===== src/rtl/acc_param_feeder.sv =====
// acc_param_feeder: streams segment records (dt, steps, parameter words) from a
// first-word-fall-through FIFO into acc_step_gen; preloads, reloads, ends and flushes.
module acc_param_feeder #(
  parameter int N_PARAMS = 4,
  parameter int ADDR_W   = 2
) (
  input  logic              clk,
  input  logic              reset_n,
  input  logic              run,
  input  logic              host_abort,
  input  logic [31:0]       rd_data,
  input  logic              rd_empty,
  output logic              rd_en,
  input  logic              waiting_for_params,
  input  logic              load_next_params,
  input  logic              global_abort,
  input  logic              done,
  input  logic              busy,
  output logic [31:0]       dt_val,
  output logic [31:0]       steps_val,
  output logic [ADDR_W-1:0] param_addr,
  output logic [31:0]       param_data,
  output logic              param_write_lo,
  output logic              param_write_hi,
  output logic              params_load_done,
  output logic              start,
  output logic              abort,
  output logic              prog_active,
  output logic              prog_done,
  output logic              underrun
);

  // One extra counter bit selects lo/hi within a slot.
  localparam int CNT_W = ADDR_W + 1;
  localparam logic [CNT_W-1:0] LAST_WORD = CNT_W'(2 * N_PARAMS - 1);

  typedef enum logic [3:0] {
    IDLE, PL_DT, PL_STEPS, PL_PAR, START, RUN,
    LD_DT, LD_STEPS, LD_PAR, LD_DONE, WAIT_DONE, FLUSH
  } state_t;

  state_t            state_q, state_d;
  logic [CNT_W-1:0]  cnt_q, cnt_d;
  logic [31:0]       dt_q, dt_d;
  logic [31:0]       steps_q, steps_d;
  logic [31:0]       data_q, data_d;
  logic [ADDR_W-1:0] addr_q, addr_d;
  logic              wlo_q, wlo_d;
  logic              whi_q, whi_d;
  logic              pld_q, pld_d;
  logic              start_q, start_d;
  logic              abort_q, abort_d;
  logic              pdone_q, pdone_d;
  logic              underrun_q, underrun_d;
  logic              consuming;
  logic              loading;

  always_comb begin
    consuming = state_q inside {PL_DT, PL_STEPS, PL_PAR, LD_DT, LD_STEPS, LD_PAR, FLUSH};
    loading   = state_q inside {LD_DT, LD_STEPS, LD_PAR};
    rd_en     = consuming && !rd_empty;
  end

  always_comb begin
    state_d    = state_q;
    cnt_d      = cnt_q;
    dt_d       = dt_q;
    steps_d    = steps_q;
    data_d     = data_q;
    addr_d     = addr_q;
    wlo_d      = 1'b0;
    whi_d      = 1'b0;
    pld_d      = 1'b0;
    start_d    = 1'b0;
    abort_d    = 1'b0;
    pdone_d    = 1'b0;
    underrun_d = underrun_q;

    if (loading && rd_empty) underrun_d = 1'b1;

    // Aborts override everything; a word popped in the abort cycle is discarded.
    if (host_abort && state_q != IDLE) begin
      state_d = FLUSH;
      abort_d = 1'b1;
    end else if (global_abort && state_q != IDLE && state_q != FLUSH) begin
      state_d = FLUSH;
    end else begin
      unique case (state_q)
        IDLE: begin
          if (run && waiting_for_params) begin
            underrun_d = 1'b0;
            state_d    = PL_DT;
          end
        end
        PL_DT, LD_DT: begin
          if (rd_en) begin
            dt_d  = rd_data;
            cnt_d = '0;
            if (rd_data == 32'd0) begin
              if (state_q == PL_DT) begin
                pdone_d = 1'b1;
                state_d = IDLE;
              end else begin
                pld_d   = 1'b1;
                state_d = WAIT_DONE;
              end
            end else if (state_q == PL_DT) begin
              state_d = PL_STEPS;
            end else begin
              state_d = LD_STEPS;
            end
          end
        end
        PL_STEPS, LD_STEPS: begin
          if (rd_en) begin
            steps_d = rd_data;
            if (state_q == PL_STEPS) state_d = PL_PAR;
            else                     state_d = LD_PAR;
          end
        end
        PL_PAR, LD_PAR: begin
          if (rd_en) begin
            addr_d = cnt_q[CNT_W-1:1];
            data_d = rd_data;
            wlo_d  = ~cnt_q[0];
            whi_d  = cnt_q[0];
            if (cnt_q == LAST_WORD) begin
              cnt_d = '0;
              if (state_q == PL_PAR) state_d = START;
              else                   state_d = LD_DONE;
            end else begin
              cnt_d = cnt_q + 1'b1;
            end
          end
        end
        START: begin
          start_d = 1'b1;
          state_d = RUN;
        end
        RUN: begin
          if (load_next_params) state_d = LD_DT;
        end
        LD_DONE: begin
          pld_d   = 1'b1;
          state_d = RUN;
        end
        WAIT_DONE: begin
          if (done) begin
            pdone_d = 1'b1;
            state_d = IDLE;
          end
        end
        FLUSH: begin
          if (rd_empty && !busy) state_d = IDLE;
        end
        default: state_d = IDLE;
      endcase
    end
  end

  always_ff @(posedge clk or negedge reset_n) begin
    if (!reset_n) begin
      state_q    <= IDLE;
      cnt_q      <= '0;
      dt_q       <= '0;
      steps_q    <= '0;
      data_q     <= '0;
      addr_q     <= '0;
      wlo_q      <= 1'b0;
      whi_q      <= 1'b0;
      pld_q      <= 1'b0;
      start_q    <= 1'b0;
      abort_q    <= 1'b0;
      pdone_q    <= 1'b0;
      underrun_q <= 1'b0;
    end else begin
      state_q    <= state_d;
      cnt_q      <= cnt_d;
      dt_q       <= dt_d;
      steps_q    <= steps_d;
      data_q     <= data_d;
      addr_q     <= addr_d;
      wlo_q      <= wlo_d;
      whi_q      <= whi_d;
      pld_q      <= pld_d;
      start_q    <= start_d;
      abort_q    <= abort_d;
      pdone_q    <= pdone_d;
      underrun_q <= underrun_d;
    end
  end

  assign dt_val           = dt_q;
  assign steps_val        = steps_q;
  assign param_addr       = addr_q;
  assign param_data       = data_q;
  assign param_write_lo   = wlo_q;
  assign param_write_hi   = whi_q;
  assign params_load_done = pld_q;
  assign start            = start_q;
  assign abort            = abort_q;
  assign prog_done        = pdone_q;
  assign underrun         = underrun_q;
  assign prog_active      = (state_q != IDLE);

endmodule

===== config.mk =====
export PLATFORM = asap7
export DESIGN_NAME = acc_param_feeder
export DESIGN_NICKNAME = d
export VERILOG_FILES = /design/src/rtl/acc_param_feeder.sv
export SDC_FILE = /design/constraint.sdc
export NUM_CORES = 1
export LEC_CHECK = 0
export BUFFER_PORTS_ARGS = -buffer_cell BUFx2_ASAP7_75t_R
export CAP_MARGIN = 10
export CORE_ASPECT_RATIO = 1.5
export CORE_MARGIN = 1
export CORE_UTILIZATION = 35
export CORNER = TC
export DETAILED_ROUTE_END_ITERATION = 10
export PLACE_DENSITY_LB_ADDON = 0.08
export SYNTH_ARGS = -nofsm -noshare
export SYNTH_HDL_FRONTEND = slang
export SYNTH_SLANG_ARGS = --single-unit

===== constraint.sdc =====
# times in ps, capacitances in fF
create_clock -name clk -period 460 [get_ports clk]
set_clock_uncertainty 20 [all_clocks]
set_input_delay 69 -clock clk [delete_from_list [all_inputs] [get_ports clk]]
set_output_delay 69 -clock clk [all_outputs]
set_load 2 [all_outputs]

==> out/results.md, run 1 <==
| Quantity | Value |
| --- | --- |
| Count of distinct cell types in the synthesized netlist | 33 |
| First-pass iteration count of the detailed router | 4 |
| Total power per unit cell area | 14,700 nW/um^2 |
| Die footprint | 294 sq um |
| Root buffer cell | BUFx4 |
| Post-synthesis sequential element count | 112 |
| Critical Path End | rd_en |
| Critical path class | flip-flop to primary output |
| Worst reg2reg endpoint | steps_val[25] |
| Max-capacitance violation count | 0 |
| Sequential fraction of the synthesis area | 0.531 |
| Core region area | 225 sq um |
| Worst IR Drop VDD | 0.00250 V |
| Relative slew slack | 0.504 |
| Max Transition Viols Final | 0 |
| Leakage power total | 66.7 nW |
| First-pass GRT wire length | 2.88 mm |
| Layout area overhead | 27.4% |
| Number of sinks on the clock net | 112 |
| Worst Setup Start Kind | flip-flop |
| Initial cell density of the core | 0.355 |
| RSZ-0062 raised after global routing | false |
| Fraction of final layout cells with drive strength greater than 1 | 0.360 |
| Detail Placement HPWL | 1.34 mm |
| Post-route antenna net violation count | 0 |
| Cells taking the most area after synthesis | DFFASRHQNx1, OA21x2, NAND2x1, INVx1, AO21x1 |
| Final critical-path share of the clock period | 0.898 |
| Run status | complete, no violations |
| Min Clock Period, post-route | 413 ps |
| Fraction of registers with async set/reset | 1.00 |
| Routed via count | 5,735 |
| TritonCTS clock tree | done |
| Post-detailed-route DRC marker count | 0 |
| Minimum hold slack | 7.84 ps |
| Actual slew at the worst max-slew pin | 159 ps |
| Wire length per cell | 1.85 microns |
| First-iteration detailed-routing DRC count | 155 |
| Vias in the first global route | 5,530 |
| Ratio of routed vias to standard cells | 5.82 |
| Number of hold violations in the final report | 0 |
| Register-to-register setup slack | 54 ps |
| Worst-path fanout max | 8 |
| Data required time at the worst endpoint | 371 ps |
| Maximum number of pins on one net before global-route repair | 65 |
| Post-detailed-routing wire length | 1.82 mm |
| Fin worst setup slack | 47.1 ps |
| Count of buffers added by post-CTS timing repair for setup | 0 |
| Most common flop cell mapped by yosys | DFFASRHQNx1 |
| Placement Cell Area | 97.2 sq um |
| Buffers on Ports | 148 |
| Max clock buf depth | 2 |
| Number of buffers added by the clock tree synthesis step | 9 |
| Achievable clock frequency | 2420 MHz |
| Design Power | 1.49 mW |
| Post-Place Setup Slack | 71.7 ps |
| Die height | 20.5 microns |
| Yosys synthesis warning count | 1 |
| Global router's overall resource usage | 0.0776 |
| Endpoint arrival time on the critical path | 324 ps |
| Antenna diode count | 0 |
| Clock latency reported for the late side of the worst-skew pair | 69 ps |
| Final non-filler cell area | 102 sq um |
| Routability-driven placement congestion ratio | 0.545 |
| Min-Delay Path Class | input port to async pin |
| Std cell rows | 68 |
| Post-CTS clock slew at the launch and capture registers of the worst setup and hold paths | 30 ps |
| Final Instance Count excl. Fillers | 986 |
| GRT overflow | 0 |
| Number of instances in the placed design | 934 |
| Post-synthesis instance total | 554 |
| Post-synth top area share | 0.531 |
| Worst R2R Path Depth | 7 |
| Synth Cell Area | 79.9 sq um |
| Largest area contributor in the synthesized netlist | DFFASRHQNx1 |
| Number of H-tree levels | 3 |
| IO Count | 149 |
| Per-instance average area after synthesis | 0.144 sq um |
| Final design utilization | 0.452 |
| Setup TNS | 0 ps |
| # setup viols final | 0 |
| Horizontal die dimension | 14.3 microns |
| CP Capture Type | primary output |
| Layout Nets | 887 |
| Launch point of the worst reg-to-reg path | state_q[0] |
| Critical path launch point | state_q[0] |
-- layer usage --
metal / GRT usage / vias to the layer above / routed length [microns]
M2: 0.159 / 3141 / 681
M5: 0.0283 / 0 / 86
M4: 0.0232 / 100 / 106
M7: 0 / - / 0
M3: 0.167 / 296 / 950
M6: 0 / 0 / 0
M1: - / 2198 / -
-- cell type report --
| cell class | instances | area (sq um) |
|---|---|---|
| Tie cell | 112 | 4.90 |
| Multi-Input combinational cell | 297 | 28.7 |
| Timing Repair Buffer | 196 | 14.7 |
| Tap cell | 136 | 3.97 |
| Clock inverter | 1 | 0.0729 |
| Inverter | 117 | 5.12 |
| Sequential cell | 112 | 42.5 |
| Clock buffer | 15 | 1.82 |
| Fill cell | 1192 | 123 |
-- power breakdown --
group | total (mW) | switching [mW] | leakage (nW) | internal (mW)
clock network | 0.166 | 0.0924 | 2.38 | 0.0733
registers | 0.611 | 0.107 | 20.8 | 0.504
logic | 0.716 | 0.344 | 43.5 | 0.373
-- how the worst min path moves through the flow --
stage / slack [ps] / cells after the start / startpoint / endpoint
6_report: 8 / 2 / reset_n / param_addr[1]
5_1_grt: 8 / 2 / reset_n / param_addr[1]
4_1_cts: 0.1 / 2 / rd_data[14] / param_data[14]
3_5_place_dp: 43 / 1 / cnt_q[2] / cnt_q[2]
3_3_place_gp: 43 / 1 / cnt_q[2] / cnt_q[2]
2_1_floorplan: 28 / 0 / reset_n / abort
-- cell usage after synthesis (all sizes together) (2+ instances only) --
cell and instances:
INV 117, DFFASRHQN 112, NAND2 76, OA21 71, AO21 44, NOR2 40
BUF 27, OR4 17, AND2 12, AND4 8, AND3 6, OR2 3
AO22 2, AO32 2, OA211 2, OA31 2, OAI22 2, OR3 2
-- sequential cells by signal, indices dropped and copies added, names as in the netlist --
register / cells
state_q: 4
param_write_hi: 1
abort: 1
underrun: 1
prog_done: 1
dt_val: 32
param_addr: 2
start: 1
param_data: 32
cnt_q: 3
param_write_lo: 1
steps_val: 32
params_load_done: 1
-- timing repair --
action | in CTS | in global routing
hold endpoints to repair | 31 | 32
hold buffers | 21 | 15
gates resized for setup | 0 | 0
-- layout by cell type, fill, tap and decap left out, types with 2 or more instances in the layout --
cell type / count
OA31x2: 2
DFFASRHQNx1: 112
OR2x2: 3
OAI22x1: 2
BUFx4: 9
AND2x2: 11
BUFx2: 185
OR3x1: 2
BUFx3: 10
BUFx6f: 2
AO21x1: 43
INVx1: 117
AND4x1: 8
OR4x1: 17
AO22x1: 2
TIEHIx1: 112
AO32x1: 2
NAND2x1: 76
BUFx8: 2
NOR2x1: 40
OA211x2: 2
OA21x2: 71
BUFx10: 3
AND3x1: 6
-- kinds of logic (layout without fill, tap and decap cells) --
group / count (synthesis) / after routing / synth area share
compound gates: 130 / 130 / 0.168
buf+inv: 144 / 329 / 0.108
flops: 112 / 112 / 0.531
other cells: 1 / 112 / 0.000548
simple gates: 167 / 167 / 0.192
-- critical path, stage by stage, from the launching register on --
cell	delay [ps]
DFFASRHQNx1	88
INVx1	44
AND3x1	35
OA31x2	37
NOR2x1	21
BUFx2	28
(Power assumes the default switching activity.)
==> run 2, diff against run 1 <==
--- a/config.mk
+++ b/config.mk
@@ -15,2 +15,3 @@
 export PLACE_DENSITY_LB_ADDON = 0.08
+export SKIP_CTS_REPAIR_TIMING = 1
 export SYNTH_ARGS = -nofsm -noshare
==> constraint.sdc (replaced) <==
# times in ps, capacitances in fF
create_clock -name clk -period 460 [get_ports clk]
set_clock_uncertainty 20 [all_clocks]
set_input_delay 23 -clock clk [delete_from_list [all_inputs] [get_ports clk]]
set_output_delay 23 -clock clk [all_outputs]
set_load 2 [all_outputs]
==> out/results.md, run 2 (synthesis gave the netlist of run 1 again) <==
| Quantity | Value | Delta |
| --- | --- | --- |
| Ratio of routed vias to standard cells | 5.77 | was 5.82 |
| Initial cell density of the core | 0.355 | unchanged |
| Data required time at the worst endpoint | 494 ps | was 371 ps |
| Max clock buf depth | 2 | unchanged |
| Core region area | 225 sq um | unchanged |
| Number of sinks on the clock net | 112 | unchanged |
| Cell chain of the critical path | BUFx3, OR4x1, AO21x2, AND2x4, OR5x1, BUFx6f, NAND2x1, OA21x2, BUFx2 | was INVx1, AND3x1, OA31x2, NOR2x1, BUFx2 |
| Layout Nets | 998 | was 887 |
| Most frequent cells in the layout | BUFx2, INVx1, DFFASRHQNx1, TIEHIx1, NAND2x1 | unchanged |
| Max Transition Viols Final | 0 | unchanged |
| WL M2 | 701 microns | was 681 microns |
| Std cell rows | 68 | unchanged |
| Leakage power total | 74.6 nW | was 66.7 nW |
| Placement Cell Area | 97.0 sq um | was 97.2 sq um |
| Layout area overhead | 37.6% | was 27.4% |
| Routability-driven placement congestion ratio | 0.551 | was 0.545 |
| Run status | complete, no violations | unchanged |
| CP Capture Type | flip-flop | was primary output |
| Largest stage delay, worst path | 74 ps | was 88 ps |
| Critical path's slowest cell | DFFASRHQNx1 | unchanged |
| Antenna diode count | 0 | unchanged |
| Endpoint arrival time on the critical path | 464 ps | was 324 ps |
| Final non-filler cell area | 110 sq um | was 102 sq um |
| First-pass GRT wire length | 2.84 mm | was 2.88 mm |
| Wire length per cell | 1.81 microns | was 1.85 microns |
| Vias in the first global route | 5,495 | was 5,530 |
| Setup TNS | 0 ps | unchanged |
| Actual slew at the worst max-slew pin | 168 ps | was 159 ps |
| Horizontal die dimension | 14.3 microns | unchanged |
| Post-route antenna net violation count | 0 | unchanged |
| Clock latency reported for the late side of the worst-skew pair | 69 ps | about the same |
| GRT overflow | 0 | unchanged |
| Min Clock Period, post-route | 430 ps | was 413 ps |
| Post-detailed-route DRC marker count | 0 | unchanged |
| Total power per unit cell area | 14,200 nW/um^2 | was 14,700 nW/um^2 |
| Worst-path fanout max | 64 | was 8 |
| Relative slew slack | 0.475 | was 0.504 |
| Worst Setup Start Kind | flip-flop | unchanged |
| Buffer and inverter count on the worst path | 3 | was 2 |
| Achievable clock frequency | 2330 MHz | was 2420 MHz |
| Fraction of final layout cells with drive strength greater than 1 | 0.434 | was 0.360 |
| Global router's overall resource usage | 0.0759 | was 0.0776 |
| IO Count | 149 | unchanged |
| Post-detailed-routing wire length | 1.98 mm | was 1.82 mm |
| Number of H-tree levels | 3 | unchanged |
| First-pass iteration count of the detailed router | 4 | unchanged |
| Worst IR Drop VDD | 0.00295 V | was 0.00250 V |
| Critical path class | flip-flop to flip-flop | was flip-flop to primary output |
| Min-Delay Path Class | input port to flip-flop | was input port to async pin |
| Design Power | 1.56 mW | was 1.49 mW |
| RSZ-0062 raised after global routing | false | unchanged |
| Number of hold violations in the final report | 0 | unchanged |
| First-iteration detailed-routing DRC count | 137 | was 155 |
| Root buffer cell | BUFx4 | unchanged |
| Die height | 20.5 microns | unchanged |
| Cell type group with the largest total delay on the critical path | simple AND/OR/NAND/NOR gates | was flip-flops |
| Routed wl M3 | 1.04 mm | was 950 microns |
| Number of buffers added by the clock tree synthesis step | 9 | unchanged |
| Final critical-path share of the clock period | 0.934 | was 0.898 |
| Post-CTS clock slew at the launch and capture registers of the worst setup and hold paths | 32 ps | was 30 ps |
| Buffers on Ports | 148 | unchanged |
| Maximum number of pins on one net before global-route repair | 65 | unchanged |
| # setup viols final | 0 | unchanged |
| Detail Placement HPWL | 1.33 mm | was 1.34 mm |
| Routed wl M4 | 137 microns | was 106 microns |
| Commonest non-fill, non-tap cell in the layout | BUFx2 | unchanged |
| Routed via count | 6,328 | was 5,735 |
| TritonCTS clock tree | done | unchanged |
| Max-capacitance violation count | 0 | unchanged |
| Die footprint | 294 sq um | unchanged |
==> run 2: cell types whose count changed in the layout (fill, tap and decap cells not counted) <==
cell / change
BUFx2: +110
INVx3: -1
INVx4: +1
INVx6: +1
==> run 2: path summary, 6_finish.rpt <==
path | startpoint | to | slack (ps) | depth (start not counted)
setup / recovery | state_q[3] | steps_val[18] | 30 | 9
hold / removal | run | underrun | 5 | 7
setup reg to reg | state_q[3] | steps_val[18] | 30 | 9
hold reg to reg | cnt_q[2] | cnt_q[2] | 42 | 1
max in group asynchronous | reset_n | steps_val[16] | 317 | 7
min in group asynchronous | reset_n | steps_val[21] | 11 | 6
==> run 2: metrics by stage <==
stage | utilization | worst slack, ps | instances | hold WS (ps)
floorplan | - | 123 | 665 | -18.2
global placement | 0.431 | 68.7 | 933 | 32.1
detailed placement | 0.431 | 65.2 | 933 | 32.0
CTS | 0.440 | 58.1 | 949 | -50.3
global route | 0.488 | 20.1 | 1097 | 1.54
finish | 0.488 | 30.1 | 1097 | 4.61
==> run 2: final cells by class <==
type,instances,area [sq um]
Timing Repair Buffer,307,22.8
Sequential cell,112,42.5
Fill cell,1264,115
Tap cell,136,3.97
Multi-Input combinational cell,297,28.7
Inverter,117,5.12
Tie cell,112,4.90
Clock inverter,2,0.204
Clock buffer,14,1.78
==> run 2: worst register-to-register path, stage delays in order (launching register included) <==
cell and delay [ps]:
DFFASRHQNx1 74, BUFx3 37, OR4x1 40, AO21x2 29, AND2x4 23, OR5x1 50, BUFx6f 33, NAND2x1 66
OA21x2 25, BUFx2 18
==> run 2: power by group <==
part	switching, mW	internal, mW	leakage, nW
clock	0.0974	0.0748	2.56
sequential	0.107	0.504	20.8
combinational	0.361	0.420	51.2
==> run 2: layer usage <==
| metal | track usage | share of wire |
|---|---|---|
| M2 | 0.155 | 0.35 |
| M3 | 0.162 | 0.53 |
| M4 | 0.0236 | 0.069 |
| M5 | 0.0300 | 0.051 |
| M6 | 0 | 0 |
| M7 | 0 | 0 |
==> run 3, diff against run 2 <==
RECOVER_POWER = 50   (was unset)
==> out/results.md, run 3 (synthesis gave the netlist of run 1 again) <==
| Quantity | Value | Delta |
| --- | --- | --- |
| Vias in the first global route | 5,495 | unchanged |
| Min Clock Period, post-route | 430 ps | about the same |
| Number of buffers added by the clock tree synthesis step | 9 | unchanged |
| First-pass iteration count of the detailed router | 4 | unchanged |
| Die height | 20.5 microns | unchanged |
| IO Count | 149 | unchanged |
| Clock latency reported for the late side of the worst-skew pair | 69 ps | about the same |
| Placement Cell Area | 97.0 sq um | unchanged |
| Data required time at the worst endpoint | 494 ps | about the same |
| GRT overflow | 0 | unchanged |
| Net switching power of the design | 565 uW | about the same |
| Number of H-tree levels | 3 | unchanged |
| Routed via count | 6,324 | was 6,328 |
| Total power per unit cell area | 14,200 nW/um^2 | about the same |
| Post-route antenna net violation count | 0 | unchanged |
| Min-Delay Path Class | input port to flip-flop | unchanged |
| Actual slew at the worst max-slew pin | 308 ps | was 168 ps |
| First-iteration detailed-routing DRC count | 131 | was 137 |
| Internal Pwr Total | 998 uW | was 999 uW |
| Worst IR Drop VDD | 0.00295 V | about the same |
| Post-Place Setup Slack | 65.2 ps | unchanged |
| Ratio of routed vias to standard cells | 5.76 | was 5.77 |
| Worst Setup Start Kind | flip-flop | unchanged |
| Achievable clock frequency | 2330 MHz | about the same |
| TritonCTS clock tree | done | unchanged |
| Initial cell density of the core | 0.355 | unchanged |
| Layout area overhead | 37.4% | was 37.6% |
| Std cell rows | 68 | unchanged |
| Worst-path fanout max | 64 | unchanged |
| Clock share of power | 0.110 | about the same |
| Most frequent cells in the layout | BUFx2, INVx1, DFFASRHQNx1, TIEHIx1, NAND2x1 | unchanged |
| Max Transition Viols Final | 0 | unchanged |
| Leakage power total | 74.3 nW | was 74.6 nW |
| Relative slew slack | 0.0374 | was 0.475 |
| Antenna diode count | 0 | unchanged |
| Number of sinks on the clock net | 112 | unchanged |
| Largest stage delay, worst path | 74 ps | about the same |
| Max clock buf depth | 2 | unchanged |
| Fraction of final layout cells with drive strength greater than 1 | 0.434 | unchanged |
| RSZ-0062 raised after global routing | false | unchanged |
| # setup viols final | 0 | unchanged |
| Post-detailed-route DRC marker count | 0 | unchanged |
| Endpoint arrival time on the critical path | 464 ps | about the same |
| Max-capacitance violation count | 0 | unchanged |
| Routability-driven placement congestion ratio | 0.551 | unchanged |
| Horizontal die dimension | 14.3 microns | unchanged |
| Final non-filler cell area | 110 sq um | about the same |
| Layout Nets | 998 | unchanged |
| Final critical-path share of the clock period | 0.934 | about the same |
| Sequential cell fraction of total power | 0.391 | was 0.390 |
| Setup TNS | 0 ps | unchanged |
| Global router's overall resource usage | 0.0759 | unchanged |
| Buffers on Ports | 148 | unchanged |
| Cell chain of the critical path | BUFx3, OR4x1, AO21x2, AND2x4, OR5x1, BUFx6f, NAND2x1, OA21x2, BUFx2 | unchanged |
| First-pass GRT wire length | 2.84 mm | unchanged |
| Commonest non-fill, non-tap cell in the layout | BUFx2 | unchanged |
| Post-CTS clock slew at the launch and capture registers of the worst setup and hold paths | 32 ps | about the same |
| Fin worst setup slack | 30.2 ps | was 30.1 ps |
| Detail Placement HPWL | 1.33 mm | unchanged |
| Net switching fraction of the power | 0.361 | about the same |
| Post-detailed-routing wire length | 1.98 mm | about the same |
| Die footprint | 294 sq um | unchanged |
| CP Capture Type | flip-flop | unchanged |
| Root buffer cell | BUFx4 | unchanged |
| Combinational share of power | 0.499 | was 0.500 |
| Wire length per cell | 1.80 microns | was 1.81 microns |
| Maximum number of pins on one net before global-route repair | 65 | unchanged |
| Critical path class | flip-flop to flip-flop | unchanged |
| Number of hold violations in the final report | 0 | unchanged |
| Critical path's slowest cell | DFFASRHQNx1 | unchanged |
| Run status | complete, no violations | unchanged |
| Core region area | 225 sq um | unchanged |
run 3: area by class of cell:
cell class	instances	area, sq um
Sequential cell	112	42.5
Clock inverter	2	0.204
Tap cell	136	3.97
Clock buffer	14	1.78
Inverter	117	5.12
Fill cell	1265	115
Multi-Input combinational cell	297	28.7
Tie cell	112	4.90
Timing Repair Buffer	307	22.6
run 3: stage by stage:
step | total power, mW | cells | hold WS [ps] | utilization
after floorplan | 1.12 | 665 | -18.2 | -
after global placement | 1.33 | 933 | 32.1 | 0.431
after detailed placement | 1.34 | 933 | 32.0 | 0.431
after CTS | 1.50 | 949 | -50.3 | 0.440
after global routing | 1.63 | 1097 | 1.54 | 0.488
final | 1.56 | 1097 | 4.65 | 0.488
run 3: critical path: cells and delay by family (launching register included):
kind	cells	cell delay (ps)
buffers and inverters	3	88
AOI/OAI and AO/OA	2	54
and+or+nand+nor	4	141
DFF	1	74
run 3: path summary, 6_finish.rpt:
| path | start | to | slack [ps] | cells after the start |
|---|---|---|---|---|
| worst max-delay path | state_q[3] | steps_val[18] | 30 | 9 |
| worst min-delay path | run | underrun | 5 | 7 |
| worst max register to register | state_q[3] | steps_val[18] | 30 | 9 |
| worst min register to register | cnt_q[2] | cnt_q[2] | 42 | 1 |
| max in group asynchronous | reset_n | steps_val[16] | 246 | 7 |
| min in group asynchronous | reset_n | steps_val[21] | 15 | 6 |
run 3: per-layer routing:
layer	vias to the layer above	GRT usage	wire [microns]
M6	0	0	0
M2	3485	0.155	702
M4	104	0.0236	135
M3	315	0.162	1040
M7	-	0	0
M1	2420	-	-
M5	0	0.0300	102
run 3: power by group through the flow:
stage	Clock, mW	Sequential (mW)	Combinational, mW
final	0.172	0.611	0.781
after global routing	0.183	0.621	0.823
after CTS	0.175	0.611	0.718
after detailed placement	0	0.621	0.715
after global placement	0	0.620	0.712
after floorplan	0	0.606	0.515
